$ cat src/rtl/mem_pair_processor.sv
// mem_pair_processor: loads 2**AW words into memory A, then combines adjacent
// word pairs into memory B using an operation mode latched at the end of the load.
module mem_pair_processor #(
    parameter int AW = 3,
    parameter int DW = 8,
    localparam int BAW = (AW > 1) ? AW - 1 : 1
) (
    input  logic           clock,
    input  logic           Reset,
    input  logic           Init,
    input  logic           InValid,
    input  logic [DW-1:0]  DataIn,
    output logic           InReady,
    input  logic [1:0]     Mode,
    input  logic [BAW-1:0] RdAddrB,
    output logic [DW-1:0]  RdDataB,
    output logic           Busy,
    output logic           Done
);

    localparam int ADEPTH = 1 << AW;
    localparam int BDEPTH = 1 << (AW - 1);
    localparam logic [AW:0]    COMP_LAST = {1'b1, {AW{1'b0}}};
    localparam logic [AW-1:0]  PTR_ONE   = AW'(1'b1);
    localparam logic [AW:0]    CNT_ONE   = (AW + 1)'(1'b1);
    localparam logic [BAW-1:0] PAIR_ONE  = BAW'(1'b1);

    typedef enum logic [1:0] {
        IDLE = 2'd0,
        LOAD = 2'd1,
        COMP = 2'd2,
        DONE = 2'd3
    } state_t;

    state_t         state_r;
    logic [AW-1:0]  ptr_a_r;
    logic [AW:0]    comp_cnt_r;
    logic [BAW-1:0] pair_cnt_r;
    logic [1:0]     mode_r;
    logic [DW-1:0]  a_word_r;
    logic [DW-1:0]  rd_data_a_r;
    logic           rd_valid_r;
    logic           rd_odd_r;
    logic           a_we_s;
    logic           b_we_s;
    logic           issue_s;

    logic [DW-1:0] mem_a [0:ADEPTH-1];
    logic [DW-1:0] mem_b [0:BDEPTH-1];

    function automatic logic [DW-1:0] combine(input logic [1:0] mode,
                                              input logic [DW-1:0] a,
                                              input logic [DW-1:0] b);
        logic [DW-1:0] r;
        case (mode)
            2'b00:   r = (a <= b) ? a + b : a - b;
            2'b01:   r = a + b;
            2'b10:   r = a - b;
            2'b11:   r = (a >= b) ? a : b;
            default: r = '0;
        endcase
        return r;
    endfunction

    // Init outranks any memory write in the same cycle.
    assign a_we_s  = (state_r == LOAD) && InValid && !Init;
    assign issue_s = (state_r == COMP) && (comp_cnt_r < COMP_LAST) && !Init;
    assign b_we_s  = (state_r == COMP) && rd_valid_r && rd_odd_r && !Init;

    // Control FSM with registered status outputs.
    always_ff @(posedge clock or posedge Reset) begin
        if (Reset) begin
            state_r    <= IDLE;
            ptr_a_r    <= '0;
            comp_cnt_r <= '0;
            pair_cnt_r <= '0;
            mode_r     <= 2'b00;
            InReady    <= 1'b0;
            Busy       <= 1'b0;
            Done       <= 1'b0;
        end else if (Init) begin
            state_r    <= LOAD;
            ptr_a_r    <= '0;
            comp_cnt_r <= '0;
            pair_cnt_r <= '0;
            InReady    <= 1'b1;
            Busy       <= 1'b1;
            Done       <= 1'b0;
        end else begin
            case (state_r)
                IDLE: begin
                    InReady <= 1'b0;
                    Busy    <= 1'b0;
                    Done    <= 1'b0;
                end
                LOAD: begin
                    if (InValid) begin
                        ptr_a_r <= ptr_a_r + PTR_ONE;
                        if (ptr_a_r == {AW{1'b1}}) begin
                            state_r    <= COMP;
                            mode_r     <= Mode;
                            comp_cnt_r <= '0;
                            pair_cnt_r <= '0;
                            InReady    <= 1'b0;
                        end
                    end
                end
                COMP: begin
                    ptr_a_r    <= ptr_a_r + PTR_ONE;
                    comp_cnt_r <= comp_cnt_r + CNT_ONE;
                    if (b_we_s) begin
                        pair_cnt_r <= pair_cnt_r + PAIR_ONE;
                    end
                    if (comp_cnt_r == COMP_LAST) begin
                        state_r    <= DONE;
                        ptr_a_r    <= '0;
                        comp_cnt_r <= '0;
                        Busy       <= 1'b0;
                        Done       <= 1'b1;
                    end
                end
                DONE: begin
                    InReady <= 1'b0;
                    Busy    <= 1'b0;
                    Done    <= 1'b1;
                end
                default: begin
                    state_r <= IDLE;
                    InReady <= 1'b0;
                    Busy    <= 1'b0;
                    Done    <= 1'b0;
                end
            endcase
        end
    end

    // Memory A: load-time write port, registered read port for the compute sweep.
    always_ff @(posedge clock) begin
        if (a_we_s) begin
            mem_a[ptr_a_r] <= DataIn;
        end
        rd_data_a_r <= mem_a[ptr_a_r];
    end

    // Read pipeline tracking: an even word is held until its odd partner arrives.
    always_ff @(posedge clock or posedge Reset) begin
        if (Reset) begin
            rd_valid_r <= 1'b0;
            rd_odd_r   <= 1'b0;
            a_word_r   <= '0;
        end else begin
            rd_valid_r <= issue_s;
            rd_odd_r   <= ptr_a_r[0];
            if (rd_valid_r && !rd_odd_r) begin
                a_word_r <= rd_data_a_r;
            end
        end
    end

    // Memory B write port; results land as soon as the odd word is readable.
    always_ff @(posedge clock) begin
        if (b_we_s) begin
            mem_b[pair_cnt_r] <= combine(mode_r, a_word_r, rd_data_a_r);
        end
    end

    // Memory B read port, read-before-write against the write port above.
    always_ff @(posedge clock or posedge Reset) begin
        if (Reset) begin
            RdDataB <= '0;
        end else begin
            RdDataB <= mem_b[RdAddrB];
        end
    end

endmodule

$ cat config.mk
export PLATFORM = asap7
export DESIGN_NAME = mem_pair_processor
export DESIGN_NICKNAME = d
export VERILOG_FILES = /design/src/rtl/mem_pair_processor.sv
export SDC_FILE = /design/constraint.sdc
export NUM_CORES = 1
export LEC_CHECK = 0
export BUFFER_PORTS_ARGS = -buffer_cell BUFx2_ASAP7_75t_R
export CAP_MARGIN = 20
export CORE_UTILIZATION = 45
export CORNER = TC
export CTS_BUF_LIST = BUFx8_ASAP7_75t_R
export DETAILED_ROUTE_END_ITERATION = 12
export PLACE_DENSITY = 0.59
export RECOVER_POWER = 25
export SLEW_MARGIN = 20
export SYNTH_ARGS = -nofsm -noshare
export SYNTH_HDL_FRONTEND = slang
export SYNTH_SLANG_ARGS = --single-unit
$ cat constraint.sdc
# times in ps, capacitances in fF
create_clock -name clock -period 455 [get_ports clock]
set_input_delay 45.5 -clock clock [delete_from_list [all_inputs] [get_ports clock]]
set_output_delay 45.5 -clock clock [all_outputs]
set_load 1 [all_outputs]
$ cat asap7_excerpts/config.mk
# Excerpt of asap7/config.mk
# A value set with ?= is a default, which the design's own settings replace.
export DONT_USE_CELLS          = *x1p*_ASAP7* *xp*_ASAP7*
export DONT_USE_CELLS          += SDF* ICG*
export IO_PLACER_H             ?= M4
export IO_PLACER_V             ?= M5
export PLACE_DENSITY ?= 0.60
export MIN_ROUTING_LAYER       ?= M2
export MIN_CLK_ROUTING_LAYER   ?= M4
export MAX_ROUTING_LAYER       ?= M7
$ cat asap7_excerpts/tech.lef
# Excerpt of asap7/lef/asap7_tech_1x_201209.lef
LAYER M2
  TYPE ROUTING ;
  DIRECTION HORIZONTAL ;
  WIDTH 0.018 ;
  PITCH 0.045 0.036 ;
END M2
LAYER M3
  TYPE ROUTING ;
  DIRECTION VERTICAL ;
  PITCH 0.036 ;
  WIDTH 0.018 ;
END M3
LAYER M4
  TYPE ROUTING ;
  DIRECTION HORIZONTAL ;
  PITCH 0.048 ;
  WIDTH 0.024 ;
END M4
LAYER M5
  TYPE ROUTING ;
  DIRECTION VERTICAL ;
  PITCH 0.048 ;
  WIDTH 0.024 ;
END M5
LAYER M6
  TYPE ROUTING ;
  DIRECTION HORIZONTAL ;
  PITCH 0.064 ;
  WIDTH 0.032 ;
END M6
LAYER M7
  TYPE ROUTING ;
  DIRECTION VERTICAL ;
  PITCH 0.064 ;
  WIDTH 0.032 ;
  TYPE ROUTING ;
  DIRECTION VERTICAL ;
END M7
# Excerpt of asap7/lef/asap7sc7p5t_28_R_1x_220121a.lef
SITE asap7sc7p5t
  CLASS CORE ;
  SIZE 0.054 BY 0.270 ;
END asap7sc7p5t
$ cat asap7_excerpts/setRC.tcl
# Excerpt of asap7/setRC.tcl
# Resistance in kohm and capacitance in fF, per um of wire. Final timing uses extracted values instead.
set_layer_rc -layer M2 -resistance 4.62311E-02 -capacitance 1.84542E-01
set_layer_rc -layer M3 -resistance 3.63251E-02 -capacitance 1.53955E-01
set_layer_rc -layer M4 -resistance 2.03083E-02 -capacitance 1.89434E-01
set_layer_rc -layer M5 -resistance 1.93005E-02 -capacitance 1.71593E-01
set_layer_rc -layer M6 -resistance 1.18619E-02 -capacitance 1.76146E-01
set_layer_rc -layer M7 -resistance 1.25311E-02 -capacitance 1.47030E-01
set_wire_rc -signal -resistance 3.23151E-02 -capacitance 1.73323E-01
set_wire_rc -clock -resistance 5.13971E-02 -capacitance 1.44549E-01
$ cat asap7_excerpts/cells.lib
/* Parts of the Liberty data used for synthesis and timing (excerpt, values as in the source).
   Cells: for some kinds of gate, the type with the most total area after synthesis of the first
   run. It also covers part of the worst setup path after synthesis of the first run. Some of that
   path's arcs have their delay table, in full. Of an arc's conditions, only those that set its
   delay on the path are kept. Further tables are examples, with their first few index points only.
   All files have the units and conditions of the first. Everything else is left out. */
/* asap7/lib/NLDM/asap7sc7p5t_AO_RVT_TT_nldm_211120.lib.gz */
library (asap7sc7p5t_AO_RVT_TT_nldm_211120) {
  delay_model : table_lookup;
  capacitive_load_unit (1,ff);
  leakage_power_unit : "1pW";
  time_unit : "1ps";
  voltage_unit : "1V";
  nom_temperature : 25;
  nom_voltage : 0.7;
  operating_conditions (PVT_0P7V_25C) {
    process : 1;
    temperature : 25;
    voltage : 0.7;
  }
  cell (AO21x1_ASAP7_75t_R) {
    area : 0.08748;
    leakage_power () {
      value : 121.333;
    }
    pin (Y) {
      direction : output;
      function : "(A1 * A2) + (B)";
    }
    pin (A1) {
      direction : input;
      capacitance : 0.556025;
    }
    pin (A2) {
      direction : input;
      capacitance : 0.57002;
    }
    pin (B) {
      direction : input;
      capacitance : 0.570737;
    }
  }
}
/* asap7/lib/NLDM/asap7sc7p5t_OA_RVT_TT_nldm_211120.lib.gz */
library (asap7sc7p5t_OA_RVT_TT_nldm_211120) {
  cell (OA31x2_ASAP7_75t_R) {
    area : 0.2187;
    leakage_power () {
      value : 191.122;
    }
    pin (Y) {
      direction : output;
      function : "(A1 * B1) + (A2 * B1) + (A3 * B1)";
    }
    pin (A1) {
      direction : input;
      capacitance : 0.881756;
    }
    pin (A2) {
      direction : input;
      capacitance : 0.886317;
    }
    pin (A3) {
      direction : input;
      capacitance : 1.06364;
    }
    pin (B1) {
      direction : input;
      capacitance : 0.5018;
    }
  }
}
/* asap7/lib/NLDM/asap7sc7p5t_SEQ_RVT_TT_nldm_220123.lib */
library (asap7sc7p5t_SEQ_RVT_TT_nldm_220123) {
  lu_table_template (delay_template_7x7) {
    variable_1 : input_net_transition;
    variable_2 : total_output_net_capacitance;
  }
  power_lut_template (passive_power_template_7x1) {
    variable_1 : input_transition_time;
  }
  cell (DFFASRHQNx1_ASAP7_75t_R) {
    area : 0.37908;
    pin (QN) {
      direction : output;
      function : "IQN";
      timing () {
        related_pin : "CLK";
        timing_sense : non_unate;
        timing_type : rising_edge;
        cell_rise (delay_template_7x7) {
          index_1 ("5, 10, 20, 40, 80, 160, 320");
          index_2 ("0.72, 1.44, 2.88, 5.76, 11.52, 23.04, 46.08");
          values ( \
            "51.286, 56.4726, 65.0016, 79.1087, 103.387, 149.391, 240.437", \
            "53.0107, 58.1956, 66.7304, 80.8384, 105.117, 151.12, 242.151", \
            "56.3661, 61.5683, 70.0939, 84.197, 108.496, 154.343, 245.679", \
            "61.9452, 67.1315, 75.668, 89.7751, 114.05, 160.054, 251.087", \
            "69.8395, 75.034, 83.5705, 97.6775, 121.97, 167.944, 259.157", \
            "80.5917, 85.7686, 94.3048, 108.414, 132.658, 178.637, 269.669", \
            "94.6007, 99.7828, 108.309, 122.414, 146.703, 192.672, 283.54" \
          );
        }
      }
    }
    pin (CLK) {
      direction : input;
      capacitance : 0.462899;
    }
    pin (D) {
      direction : input;
      capacitance : 0.561679;
    }
    pin (RESETN) {
      direction : input;
      capacitance : 0.73979;
    }
    pin (SETN) {
      direction : input;
      capacitance : 1.07945;
    }
    ff (IQN,IQNN) {
      clear : "!SETN";
      clocked_on : "CLK";
      next_state : "!D";
      preset : "!RESETN";
    }
  }
  cell (DFFHQNx1_ASAP7_75t_R) {
    area : 0.2916;
    leakage_power () {
      value : 229.737;
    }
    pin (QN) {
      direction : output;
      function : "IQN";
    }
    pin (CLK) {
      direction : input;
      capacitance : 0.474736;
      internal_power () {
        when : "(!D * !QN)";
        fall_power (passive_power_template_7x1) {
          index_1 ("5, 10");
          values ( \
            "0.573837, 0.570405" \
          );
        }
      }
    }
    pin (D) {
      direction : input;
      capacitance : 0.558822;
    }
    ff (IQN,IQNN) {
      clocked_on : "CLK";
      next_state : "!D";
    }
  }
}
/* asap7/lib/NLDM/asap7sc7p5t_SIMPLE_RVT_TT_nldm_211120.lib.gz */
library (asap7sc7p5t_SIMPLE_RVT_TT_nldm_211120) {
  lu_table_template (delay_template_7x7_x1) {
    variable_1 : input_net_transition;
    variable_2 : total_output_net_capacitance;
  }
  power_lut_template (power_template_7x7_x1) {
    variable_1 : input_transition_time;
    variable_2 : total_output_net_capacitance;
  }
  cell (FAx1_ASAP7_75t_R) {
    area : 0.20412;
    pin (CON) {
      direction : output;
      function : "(!A * !B) + (!A * !CI) + (!B * !CI)";
      timing () {
        related_pin : "CI";
        timing_sense : negative_unate;
        timing_type : combinational;
        when : "(!A * B)";
        cell_rise (delay_template_7x7_x1) {
          index_1 ("5, 10, 20, 40, 80, 160, 320");
          index_2 ("0.72, 1.44, 2.88, 5.76, 11.52, 23.04, 46.08");
          values ( \
            "18.5292, 24.3588, 35.7799, 58.4032, 103.493, 193.529, 373.62", \
            "20.0723, 25.8776, 37.3081, 60.1437, 105.255, 195.299, 375.353", \
            "23.0903, 28.9828, 40.3977, 63.193, 108.287, 198.24, 378.392", \
            "29.4827, 35.5839, 47.0042, 69.6555, 114.823, 204.723, 384.704", \
            "38.4409, 46.6601, 60.2238, 83.0802, 127.573, 217.715, 398.184", \
            "50.8361, 61.5532, 79.7082, 108.747, 155.583, 244.996, 424.536", \
            "67.4513, 81.5754, 105.874, 144.815, 205.82, 300.854, 479.231" \
          );
        }
      }
    }
    pin (SN) {
      direction : output;
      function : "(A * B * !CI) + (A * !B * CI) + (!A * B * CI) + (!A * !B * !CI)";
    }
    pin (A) {
      direction : input;
      capacitance : 1.82696;
    }
    pin (B) {
      direction : input;
      capacitance : 1.99671;
    }
    pin (CI) {
      direction : input;
      capacitance : 1.49446;
    }
  }
  cell (NAND2x1_ASAP7_75t_R) {
    area : 0.08748;
    leakage_power () {
      value : 91.2355;
    }
    pin (Y) {
      direction : output;
      function : "(!A) + (!B)";
      timing () {
        related_pin : "A";
        timing_sense : negative_unate;
        timing_type : combinational;
        cell_fall (delay_template_7x7_x1) {
          index_1 ("5, 10, 20, 40, 80, 160, 320");
          index_2 ("0.72, 1.44, 2.88, 5.76, 11.52, 23.04, 46.08");
          values ( \
            "7.47976, 9.5856, 13.7298, 21.9732, 38.4309, 71.3278, 137.124", \
            "8.81233, 10.9406, 15.108, 23.3538, 39.8414, 72.7334, 138.525", \
            "10.6367, 13.1409, 17.5877, 25.8649, 42.3261, 75.2554, 141.041", \
            "13.2224, 16.3091, 21.5071, 30.6774, 47.2905, 80.2345, 145.816", \
            "16.2852, 20.5129, 27.1652, 38.1793, 56.6533, 89.7456, 155.222", \
            "19.0939, 25.0875, 34.4201, 48.9438, 71.4605, 108.493, 174.931", \
            "19.7212, 28.5903, 42.0332, 62.3251, 92.2146, 137.981, 212.166" \
          );
        }
      }
      internal_power () {
        related_pin : "B";
        rise_power (power_template_7x7_x1) {
          index_1 ("5, 10, 20");
          index_2 ("0.72, 1.44, 2.88");
          values ( \
            "0.193895, 0.201608, 0.207855", \
            "0.186267, 0.19231, 0.1993", \
            "0.178721, 0.183319, 0.190284" \
          );
        }
      }
    }
    pin (A) {
      direction : input;
      capacitance : 0.990183;
    }
    pin (B) {
      direction : input;
      capacitance : 0.990331;
    }
  }
  cell (NOR2x1_ASAP7_75t_R) {
    area : 0.08748;
    leakage_power () {
      value : 82.0628;
    }
    pin (Y) {
      direction : output;
      function : "(!A * !B)";
    }
    pin (A) {
      direction : input;
      capacitance : 1.00136;
    }
    pin (B) {
      direction : input;
      capacitance : 1.01718;
    }
  }
}
-- Word-level counts from Yosys, hierarchy flattened
Memory sizes are Yosys's and may differ from the RTL's. A register that Yosys moved wholly into a read port is not among the register bits.
Cells that the tools add are included.
- register bits after elaboration: 26
- memory bits (writable): 96
- input port bits: 16
- output and inout bits: 11
- logic and storage cells: 96
- memories kept: 2
- add/subtract/negate cells: 5
- magnitude comparators: 3
- equal/unequal tests: 12
- multiplexer cells: 37
- bitwise logic cells: 1
- reductions and logical operators: 25
- memories (name ; words ; bits a word ; read ports ; clocked after Yosys merged registers in ; wr ports ; line ; source):
    mem_a ; 8 ; 8 ; 1 ; 1 ; 1 ; 48 ; logic [DW-1:0] mem_a [0:ADEPTH-1];
    mem_b ; 4 ; 8 ; 1 ; 1 ; 1 ; 49 ; logic [DW-1:0] mem_b [0:BDEPTH-1];
- operators with widths (operator ; count):
    8-bit one-hot mux with 4 select lines ; 1
    8-bit two-way mux ; 3
    2-bit two-way mux ; 8
    4-bit two-way mux ; 4
    4-bit AND reduction ; 3
    1-bit two-way mux ; 11
    3-bit two-way mux ; 3
    3-bit nonzero test ; 3
    8-bit adder ; 1
    2-bit == test (second input constant) ; 4
    8-bit >= comparator ; 1
    8-bit <= comparator ; 1
    1-bit logical AND ; 8
    2-bit one-hot mux with 2 select lines ; 2
    4-bit one-hot mux with 2 select lines ; 1
    8-bit subtractor ; 1
    3-bit by 2-bit != test with 1-bit output (second input constant) ; 2
    3-bit != test (second input constant) ; 2
    3-bit one-hot mux with 2 select lines ; 1
    2-bit AND reduction ; 3
    3-bit AND reduction ; 2
    4-bit by 1-bit adder with 4-bit output (second input constant) ; 1
    2-bit by 1-bit == test with 1-bit output (second input constant) ; 2
    4-bit == test (second input constant) ; 1
    other kinds (11) ; 14

-- Longest topological paths before layout
Gate-level depths: netlist of the first run.
- depth after elaboration: 7
- gate-level depth with buffers: 11
- gate-level depth less buffers: 11

-- Worst setup path before layout of the first run
Ideal clock, no wire load.
- path type: reg-to-reg
- start point: register a_word_r[1]
- end point: memory mem_b[0][7]
- setup time: 20.0 ps
- data arrival time: 360.6 ps
- data required time: 435.0 ps
- slack: 74.4 ps
- cell stages (with the launch flop): 11
- buffers on the path: 0
- period minus slack after synthesis: 380.6 ps
- path through: DFFASRHQNx1 INVx1 FAx1 INVx1 FAx1 MAJx2 AO221x1 NAND2x1 XNOR2x2 AO32x1 OA31x2
- cells in the longest elaborated chain, start to end: 4
- elaborated cells on any way between the ends: 8
- those cells by class: add/sub: 2; order compare: 2; mux: 4
- ends and longest elaborated chain (element ; line ; source):
    start: declaration ; 40 ; logic [DW-1:0] a_word_r;
    start signal: assignment ; 155 ; a_word_r <= rd_data_a_r;
    8-bit subtractor (tied with other cells) ; 56, 58 ;
    8-bit two-way mux (on tied branches) ; 56, 59 ;
    8-bit one-hot mux with 4 select lines * ; 55 ; case (mode)
    8-bit two-way mux * ; 162 ; if (b_we_s) begin
    end: declaration ; 49 ;
Every way passes the cells marked *; elsewhere a longest branch is shown, timed or not. The select of a mux whose other input is x is not followed.

-- Worst setup path after layout of the first run
- start point: register a_word_r[0]
- end point: memory mem_b[0][5]
The elaborated chain is that of the path after synthesis.

-- The excerpt's cells in the synthesized netlist of the first run
- cells by type (library cell ; count ; area (µm²)):
    DFFHQNx1 ; 104 ; 30.326
    DFFASRHQNx1 ; 34 ; 12.889
    NAND2x1 ; 92 ; 8.048
    OA31x2 ; 33 ; 7.217
    AO21x1 ; 81 ; 7.086
    NOR2x1 ; 47 ; 4.112
    FAx1 ; 5 ; 1.021
    other types (40) ; 371 ; 35.925
    total ; 767 ; 106.624

-- Cell delays on the worst setup path before layout of the first run
Ideal clock, no wire load.
- path type: reg-to-reg
- clock arrival at the launching flip-flop: 0.0 ps
- arc by arc (library cell ; arc ; transitions ; input slew (ps) ; fanout ; load (fF) ; cell delay (ps)):
    DFFASRHQNx1 ; CLK->QN ; rise->rise ; 0.0 ; 4 ; 4.66 ; 72.0
    INVx1 ; A->Y ; rise->fall ; 54.1 ; 2 ; 2.40 ; 25.0
    FAx1 ; A->CON ; fall->rise ; 28.1 ; 3 ; 1.78 ; 34.5
    INVx1 ; A->Y ; rise->fall ; 53.9 ; 1 ; 1.49 ; 20.2
    FAx1 ; CI->CON ; fall->rise ; 22.4 ; 2 ; 2.09 ; 34.9
    MAJx2 ; B->Y ; rise->rise ; 59.2 ; 1 ; 0.44 ; 36.1
    AO221x1 ; A2->Y ; rise->rise ; 9.5 ; 1 ; 0.99 ; 28.5
    NAND2x1 ; A->Y ; rise->fall ; 15.8 ; 1 ; 0.84 ; 10.3
    XNOR2x2 ; B->Y ; fall->rise ; 9.7 ; 1 ; 0.47 ; 27.4
    AO32x1 ; A3->Y ; rise->rise ; 8.6 ; 4 ; 3.47 ; 36.4
    OA31x2 ; A1->Y ; rise->rise ; 36.8 ; 1 ; 0.56 ; 35.2
- data arrival time: 360.6 ps
- data required time: 435.0 ps
- slack: 74.4 ps

==> impl_metrics.json, run 1 <==
{
  "grt_max_degree": 33,
  "cts_tree": "built",
  "yosysTopAreaCell": "DFFHQNx1",
  "firstDrtPassIters": 4,
  "grt_pass1_vias": 6309,
  "start_util_pct": 46.0,
  "hold_violations": 0,
  "fin_crit_ps": 401,
  "cts_resized": 0,
  "switchingPower_uw": 379,
  "post-route-drc-count": 0,
  "globalRoute.totalOverflow": 0,
  "wire_per_inst_um": 2.03,
  "synth_ff_type": "DFFHQNx1",
  "insertion_delay_ps": 66,
  "crit_chain": "AND2x2, FAx1, INVx1, FAx1, INVx1, MAJx2, AO211x2, AO32x1, AO222x2, OA31x2",
  "num_vias": 6631,
  "synth.most_common_cell": "DFFHQNx1",
  "cts_sinks": 138,
  "slew_violations": 0,
  "nNetsFinal": 829,
  "cts_max_level": 4,
  "skew_ps": 6.49,
  "crit_buf_inv": 2,
  "power.density_nw_per_um2": 9880,
  "async_flop_share_pct": 24.6,
  "synth_common_cells": "DFFHQNx1 (104), NAND2x1 (92), AO21x1 (81)",
  "placementRows": 56,
  "p_comb_share_pct": 31.6,
  "endpoint_kind": "register",
  "fin_util_pct": 49.7,
  "synth_cell_types": 47,
  "yosysSeqAreaShare_pct": 40.5,
  "cts_root_buf": "BUFx8",
  "m2_length_um": 771,
  "io_pins": 27,
  "tightest_slew_ps": 170,
  "wirelength_mm": 1.89,
  "cts_buffers": 17,
  "drive_above_1_share_pct": 33.1,
  "avgViaCountPerCell": 7.11,
  "place_inst": 901,
  "critPathArrivalTime_ps": 458,
  "rsz0062_at_grt": "no",
  "die_x_um": 17.4,
  "grtUsageTotal_pct": 7.89,
  "max_stage_delay_ps": 79,
  "worstPathRequired_ps": 512,
  "status": "completed",
  "hpwl_mm": 1.37,
  "postCtsSetupBuffers": 0,
  "crit_slowest_cell": "DFFASRHQNx1",
  "core_um2": 232,
  "p_leak_uw": 0.0870,
  "critical_path_class": "reg -> reg",
  "cap_violations": 0,
  "yosys.area.top_type_share_pct": 28.4,
  "yosys_warnings": 1,
  "n_antenna_cell": 0,
  "cts_hold_buf": 0,
  "gp_congestion": 0.537,
  "p_int_uw": 760,
  "pwr-share-clk_pct": 26.5,
  "max_freq_ghz": 2.49,
  "die_h_um": 17.4,
  "power_uw": 1140,
  "relSlewSlack_pct": 46.8,
  "avgSynthCellArea_um2": 0.139,
  "setup_tns_ps": 0,
  "path_clk_slew_ps": 18,
  "grt_pass1_wl_mm": 3.11,
  "setup_violations": 0,
  "swShare_pct": 33.3,
  "ys_top_cells_by_area": "DFFHQNx1 (28%), DFFASRHQNx1 (12%), NAND2x1 (7.5%), OA31x2 (6.8%), AO21x1 (6.6%)",
  "irDropWorstVdd_mv": 3.08,
  "critical_path.top_delay_family": "compound AO/OA/AOI/OAI gates",
  "ys_ff_latch": 138,
  "syn_area_um2": 107,
  "power_frac_seq_pct": 41.9,
  "synth_cells": 767,
  "post-route-period-util_pct": 88.1,
  "hold_path.class": "in -> async",
  "fill_cells": 1206,
  "m4WireLength_um": 88,
  "wl_m3_mm": 1.01,
  "postRouteAntennaNets": 0,
  "portBuffers": 26,
  "area_growth_pct": 8.16,
  "final_cell_count_no_fill": 933,
  "dieArea_um2": 302,
  "drt_iter0_markers": 108,
  "clk_path_buf_depth": 2,
  "startpoint_type": "register",
  "cp_max_fo": 5
}
==> power by group through the flow <==
stage,Clock [uW],Sequential (uW),Combinational [uW]
floorplan,0,478,336
global placement,0,488,357
detailed placement,0,488,360
CTS,307,478,361
global route,319,482,378
finish,302,478,360
==> cells in the final DEF (no fill, tap or decap), types with 29 or more instances in the layout <==
| cell | n |
|---|---|
| AND2x2 | 29 |
| AO21x1 | 81 |
| DFFASRHQNx1 | 34 |
| DFFHQNx1 | 104 |
| INVx1 | 72 |
| NAND2x1 | 92 |
| NOR2x1 | 47 |
| OA21x2 | 60 |
| OA31x2 | 33 |
| TIEHIx1 | 34 |
==> logic make-up after synthesis <==
kind of cell	after synthesis	synth area share (%)
AOI/OAI and AO/OA	252	29.2
buffers and inverters	125	7.10
DFF	138	40.5
other	1	0.0410
adders and majority gates	10	1.57
xor gates and xnor gates	19	2.89
and+or+nand+nor	222	18.7
==> area by class of cell <==
cell class	instances	area [um2]	share of cell area, %
clock buffers	17	2.97	2.58
well taps	112	3.27	2.83
flip-flops and latches	138	43.2	37.5
inverters	75	3.32	2.88
multi-input cells	503	55.8	48.4
tie cells	34	1.49	1.29
repair buffers	39	3.00	2.60
clock inverters	15	2.26	1.96
==> worst reg2reg max path, delay by kind of cell, from the launching register on <==
family	cells	stage delay [ps]
AOI/OAI and AO/OA	4	135
DFF	1	79
buffers and inverters	2	50
and+or+nand+nor	1	35
adders and majority gates	3	96
==> registers in the layout, summed over array words and instances, names as in the netlist <==
signal / cells
Done: 1
rd_valid_r: 1
InReady: 1
comp_cnt_r: 4
rd_data_a_r: 8
mem_b: 32
RdDataB: 8
rd_odd_r: 1
a_word_r: 8
pair_cnt_r: 2
state_r: 2
Busy: 1
mem_a: 64
mode_r: 2
ptr_a_r: 3
==> routing by layer <==
| metal | vias to the layer above | part of all wire, % | track usage (%) |
|---|---|---|---|
| M7 | - | 0 | 0 |
| M6 | 0 | 0 | 0 |
| M5 | 0 | 1.5 | 1.87 |
| M4 | 27 | 4.6 | 1.80 |
| M3 | 207 | 53 | 17.1 |
| M2 | 3741 | 41 | 17.4 |
| M1 | 2656 | - | - |
==> per-stage QoR <==
stage / hold WS, ps / setup WS [ps] / cell area [um2]
floorplan: 53.7 / 74.4 / 108
finish: 1.60 / 53.9 / 115
CTS: 3.80 / 54.0 / 115
global placement: 64.9 / 59.2 / 110
detailed placement: 64.4 / 55.0 / 110
global route: 2.06 / 35.8 / 115
==> path summary, 6_finish.rpt <==
kind | cells after the start | endpoint | slack [ps] | start
max reg2reg | 10 | mem_b[0][5] | 54 | a_word_r[0]
max in group asynchronous | 3 | a_word_r[1] | 350 | Reset
min reg2reg | 2 | mem_a[0][6] | 65 | mem_a[0][6]
min in group clock | 2 | pair_cnt_r[0] | 10 | Init
min | 2 | RdDataB[0] | 2 | Reset
max | 10 | mem_b[0][5] | 54 | a_word_r[0]
Note: power is estimated with default switching activity, not from simulation.
==> run 2: changes to the inputs <==
ABC_AREA = 1   (was default)
GPL_ROUTABILITY_DRIVEN = 0   (was default)
==> impl_metrics.json, run 2 <==
{
  "status": "completed",
  "die_h_um": 17.3,
  "worst_slack_ps": 65.1,
  "avgSynthCellArea_um2": 0.127,
  "max_freq_ghz": 2.56,
  "tightest_slew_ps": 194,
  "yosys_warnings": 1,
  "globalRoute.totalOverflow": 0,
  "start_util_pct": 45.6,
  "cts_resized": 0,
  "cap_violations": 0,
  "rsz0062_at_grt": "no",
  "avgViaCountPerCell": 6.73,
  "synth_common_cells": "AO21x1 (128), INVx1 (125), NOR2x1 (119)",
  "ys_ff_latch": 138,
  "yosysSeqAreaShare_pct": 41.3,
  "top_register": "mem_a",
  "grt_max_degree": 26,
  "post-route-drc-count": 0,
  "wire_per_inst_um": 1.93,
  "synth_simple_gate_area_share_pct": 20.7,
  "num_vias": 6721,
  "irDropWorstVdd_mv": 3.29,
  "cts_buffers": 17,
  "layout_common_cells": "AO21x1 (128), INVx1 (125), NOR2x1 (119), DFFHQNx1 (104), OAI21x1 (55)",
  "synth_cell_types": 34,
  "slew_violations": 0,
  "crit_chain": "INVx1, FAx1, INVx1, MAJx2, AO21x1, INVx1, FAx1, NAND2x1, AOI21x1, NOR2x1, AOI21x1",
  "cts_max_level": 4,
  "crit_path_frequent_cell": "INVx1",
  "cts_tree": "built",
  "yosysTopAreaCell": "DFFHQNx1",
  "hold_violations": 0,
  "final_common_cell": "AO21x1",
  "die_x_um": 17.3,
  "cts_root_buf": "BUFx8",
  "grt_pass1_wl_mm": 3.15,
  "synth_cells": 824,
  "skew_ps": 6.41,
  "critical_path_class": "reg -> reg",
  "dieArea_um2": 298,
  "area.sequential_um2": 43.2,
  "grt_pass1_vias": 6428,
  "startpoint_type": "register",
  "path_clk_slew_ps": 21,
  "n_antenna_cell": 0,
  "area_growth_pct": 9.46,
  "critPathLaunch": "rd_data_a_r[1]",
  "core_um2": 229,
  "postRouteAntennaNets": 0,
  "synth.most_common_cell": "AO21x1",
  "yosys.area.top_type_share_pct": 29.0,
  "endpoint_kind": "register",
  "crit_buf_inv": 3,
  "firstDrtPassIters": 4,
  "fill_cells": 1266,
  "drive_above_1_share_pct": 18.1,
  "rr_startpoint": "rd_data_a_r[1]",
  "nNetsFinal": 894,
  "place_ws_ps": 67.8,
  "p_leak_uw": 0.0932,
  "synth_compound_area_share_pct": 25.6,
  "grtUsageTotal_pct": 8.20,
  "drt_iter0_markers": 113,
  "top_regs": "mem_a (64), mem_b (32)",
  "wirelength_mm": 1.93,
  "async_flop_share_pct": 24.6,
  "insertion_delay_ps": 66,
  "hpwl_mm": 1.45,
  "synth_ff_type": "DFFHQNx1",
  "critPathArrivalTime_ps": 445,
  "multiInputGateArea_um2": 53.0,
  "placementRows": 56,
  "synth_xor_area_share_pct": 3.25,
  "syn_area_um2": 105,
  "setup_violations": 0,
  "setup_tns_ps": 0,
  "post-route-period-util_pct": 85.7,
  "postCtsSetupBuffers": 0,
  "largest_reg_flops": 64,
  "synth_comb_area_leader": "compound AO/OA/AOI/OAI gates",
  "power.density_nw_per_um2": 10300,
  "synth_fa_ha_area_share_pct": 1.10,
  "hold_path.class": "in -> reg",
  "clk_path_buf_depth": 2,
  "relSlewSlack_pct": 39.3,
  "io_pins": 27,
  "ys_top_cells_by_area": "DFFHQNx1 (29%), DFFASRHQNx1 (12%), AO21x1 (11%), NOR2x1 (9.9%), OAI21x1 (6.1%)",
  "hp-start": "DataIn[5]",
  "cp_max_fo": 3,
  "worstPathRequired_ps": 510,
  "crit_slowest_cell": "FAx1",
  "critical_path.top_delay_family": "adder cells",
  "cts_sinks": 138,
  "fin_crit_ps": 390,
  "max_stage_delay_ps": 69,
  "portBuffers": 26
}
==> run 2: cell types whose count changed after synthesis, sizes merged, moves of 12 or more <==
cell | before | now
OA31 | 33 | 0
NOR2 | 47 | 125
NAND2 | 92 | 45
INV | 75 | 126
BUF | 50 | 36
AND2 | 29 | 17
OA211 | 22 | 0
AO21 | 81 | 128
OAI21 | 10 | 55
AOI21 | 4 | 26
OA21 | 60 | 39
==> run 2: kinds of logic after synthesis <==
| group | count (synthesis) |
|---|---|
| other | 1 |
| DFF | 138 |
| AOI/OAI and AO/OA | 264 |
| buffers and inverters | 162 |
| and+or+nand+nor | 232 |
| xor gates and xnor gates | 21 |
| adders and majority gates | 6 |
==> run 2: cell type report <==
type / instances / share of cell area [%]
tap: 112 / 2.85
multi-input combinational: 523 / 46.3
inverter: 126 / 4.82
tie: 34 / 1.30
timing repair buffer: 33 / 2.20
clock buffer: 17 / 2.60
clock inverter: 15 / 2.26
sequential: 138 / 37.7
==> run 2: per-layer routing <==
metal | routed length, um | vias to the layer above | track usage [%]
M1 | - | 2709 | -
M3 | 1040 | 202 | 18.0
M6 | 0 | 0 | 0
M4 | 90 | 38 | 2.01
M7 | 0 | - | 0
M5 | 28 | 0 | 1.61
M2 | 769 | 3772 | 18.1
==> run 2: power breakdown <==
group | switching (uW) | total (uW) | internal (uW)
Combinational | 219 | 380 | 161
Sequential | 51.9 | 485 | 433
Clock | 170 | 319 | 149
Total | 441 | 1180 | 744
==> run 2: repair_timing <==
action,4_1_cts,5_1_grt
endpoints found under the setup margin,0,0
hold endpoints to repair,1,0
hold buffers,1,0
==> run 2: final timing paths <==
| kind | depth (start not counted) | to | slack (ps) |
|---|---|---|---|
| worst min register to register | 1 | mem_b[3][2] | 51 |
| worst max register to register | 11 | mem_b[2][4] | 65 |
| min in group asynchronous | 2 | RdDataB[7] | 27 |
| worst min-delay path | 2 | mem_a[4][5] | 7 |
| max in group asynchronous | 3 | ptr_a_r[1] | 319 |
| worst max-delay path | 11 | mem_b[2][4] | 65 |
==> run 2: metrics by stage <==
step	std cells	hold slack [ps]	utilization (%)	total power, uW	instance area [um2]
6_report	998	7.04	49.9	1180	115
5_1_grt	998	3.25	49.9	1220	115
4_1_cts	998	5.59	50.0	1190	115
3_5_place_dp	965	51.5	47.5	877	109
3_3_place_gp	965	50.8	47.5	875	109
2_1_floorplan	857	40.1	-	836	106
==> run 3: changes to the inputs <==
clock period = 392 ps   (was 455 ps; I/O delays follow)
==> impl_metrics.json, run 3 (synthesis gave the netlist of run 2 again) <==
{
  "status": "completed",
  "cts_tree": "built",
  "crit_slowest_cell": "FAx1",
  "critPathArrivalTime_ps": 429,
  "relSlewSlack_pct": 50.9,
  "swShare_pct": 36.2,
  "tightest_slew_ps": 157,
  "cp_max_fo": 3,
  "routed.top_layer": "M5",
  "hpwl_mm": 1.49,
  "place_inst": 980,
  "start_util_pct": 45.6,
  "avgViaCountPerCell": 6.59,
  "io_pins": 27,
  "cts_resized": 0,
  "dieArea_um2": 298,
  "crit_path_frequent_cell": "INVx1",
  "crit_buf_inv": 3,
  "slew_violations": 0,
  "nNetsFinal": 920,
  "crit_chain": "INVx1, FAx1, INVx1, MAJx2, AO21x1, INVx1, FAx1, NAND2x1, AOI21x1, NOR2x1, AOI21x1",
  "m2_length_um": 772,
  "max_stage_delay_ps": 71,
  "setup_violations": 0,
  "critical_path_class": "reg -> reg",
  "startpoint_type": "register",
  "insertion_delay_ps": 67,
  "postPlaceCellArea_um2": 110,
  "grt_pass1_vias": 6504,
  "wl_m3_mm": 1.02,
  "drt_iter0_markers": 132,
  "grtUsageTotal_pct": 8.12,
  "grt_pass1_wl_mm": 3.15,
  "m4WireLength_um": 96,
  "wirelength_mm": 1.91,
  "worstPathRequired_ps": 450,
  "clk_path_buf_depth": 2,
  "fin_crit_ps": 371,
  "max_freq_ghz": 2.70,
  "p_leak_uw": 0.0967,
  "cts_max_level": 4,
  "top_register": "mem_a",
  "num_vias": 6752,
  "top_regs": "mem_a (64), mem_b (32)",
  "postRouteAntennaNets": 0,
  "die_h_um": 17.3,
  "grt_max_degree": 19,
  "post-route-period-util_pct": 94.6,
  "die_x_um": 17.3,
  "p_int_uw": 883,
  "cts_sinks": 138,
  "n_antenna_cell": 0,
  "hold_path.class": "in -> reg",
  "placementRows": 56,
  "final_common_cell": "AO21x1",
  "portBuffers": 26,
  "cap_violations": 0,
  "cts_root_buf": "BUFx8",
  "wire_per_inst_um": 1.87,
  "irDropWorstVdd_mv": 4.68,
  "firstDrtPassIters": 3,
  "core_um2": 229,
  "pwr-share-clk_pct": 25.9,
  "layout_common_cells": "AO21x1 (128), INVx1 (125), NOR2x1 (119), DFFHQNx1 (104), OAI21x1 (55)",
  "post-route-drc-count": 0,
  "switchingPower_uw": 500,
  "drive_above_1_share_pct": 20.4,
  "final_cell_count_no_fill": 1024,
  "hold_violations": 0,
  "p_comb_share_pct": 33.8,
  "hold-worst-slack_ps": 3.70,
  "path_clk_slew_ps": 21,
  "skew_ps": 9.46,
  "cts_buffers": 17,
  "area_growth_pct": 11.0,
  "power_frac_seq_pct": 40.2,
  "fin_util_pct": 50.6,
  "fill_cells": 1216,
  "power.density_nw_per_um2": 11900,
  "globalRoute.totalOverflow": 0,
  "critical_path.top_delay_family": "adder cells",
  "endpoint_kind": "register",
  "reg2reg_slack_ps": 21,
  "fin_area_um2": 116,
  "multiInputGateArea_um2": 53.0,
  "area.sequential_um2": 43.2,
  "largest_reg_flops": 64
}
-- run 3: per-stage QoR --
step	TNS [ps]	power, uW	setup WS (ps)
floorplan	0	970	26.3
global placement	0	1030	21.0
detailed placement	0	1030	16.5
CTS	0	1380	15.2
global route	-3.38	1430	-1.77
finish	0	1380	21.3
-- run 3: area by class of cell --
class,instances,area share (%)
tie cells,34,1.28
clock buffers,18,2.71
inverters,126,4.76
multi-input cells,523,45.6
flip-flops and latches,138,37.2
repair buffers,59,4.07
clock inverters,14,1.57
well taps,112,2.81
-- run 3: final timing paths --
check | startpoint | to | cells after the start
min in group asynchronous | Reset | RdDataB[5] | 2
worst min register to register | mem_b[3][2] | mem_b[3][2] | 1
worst max register to register | rd_data_a_r[1] | mem_b[2][4] | 11
worst max-delay path | rd_data_a_r[1] | mem_b[2][4] | 11
worst min-delay path | DataIn[6] | mem_a[1][6] | 2
max in group asynchronous | Reset | a_word_r[7] | 3
-- run 3: worst reg2reg max path, stage by stage, from the launching register on --
cell and delay (ps):
DFFHQNx1 63, INVx1 23, FAx1 28, INVx1 22
MAJx2 31, AO21x1 26, INVx1 16, FAx1 71
NAND2x1 31, AOI21x1 18, NOR2x1 26, AOI21x1 14
-- run 3: layer usage --
metal | up-vias | track usage [%]
M1 | 2760 | -
M2 | 3744 | 17.7
M3 | 214 | 17.8
M4 | 34 | 2.07
M5 | 0 | 1.69
M6 | 0 | 0
M7 | - | 0
-- run 3: repair_timing --
item | in CTS | in global routing
endpoints found under the setup margin | 0 | 3
hold buffers | 2 | 5
setup buffers | 0 | 5
hold endpoints to repair | 2 | 8
-- run 3: power by group through the flow --
| stage | Clock (uW) | Sequential (uW) | Combinational, uW |
|---|---|---|---|
| after floorplan | 0 | 565 | 405 |
| after global placement | 0 | 570 | 458 |
| final | 359 | 556 | 468 |
| after detailed placement | 0 | 570 | 460 |
| after global routing | 376 | 560 | 492 |
| after CTS | 364 | 557 | 463 |
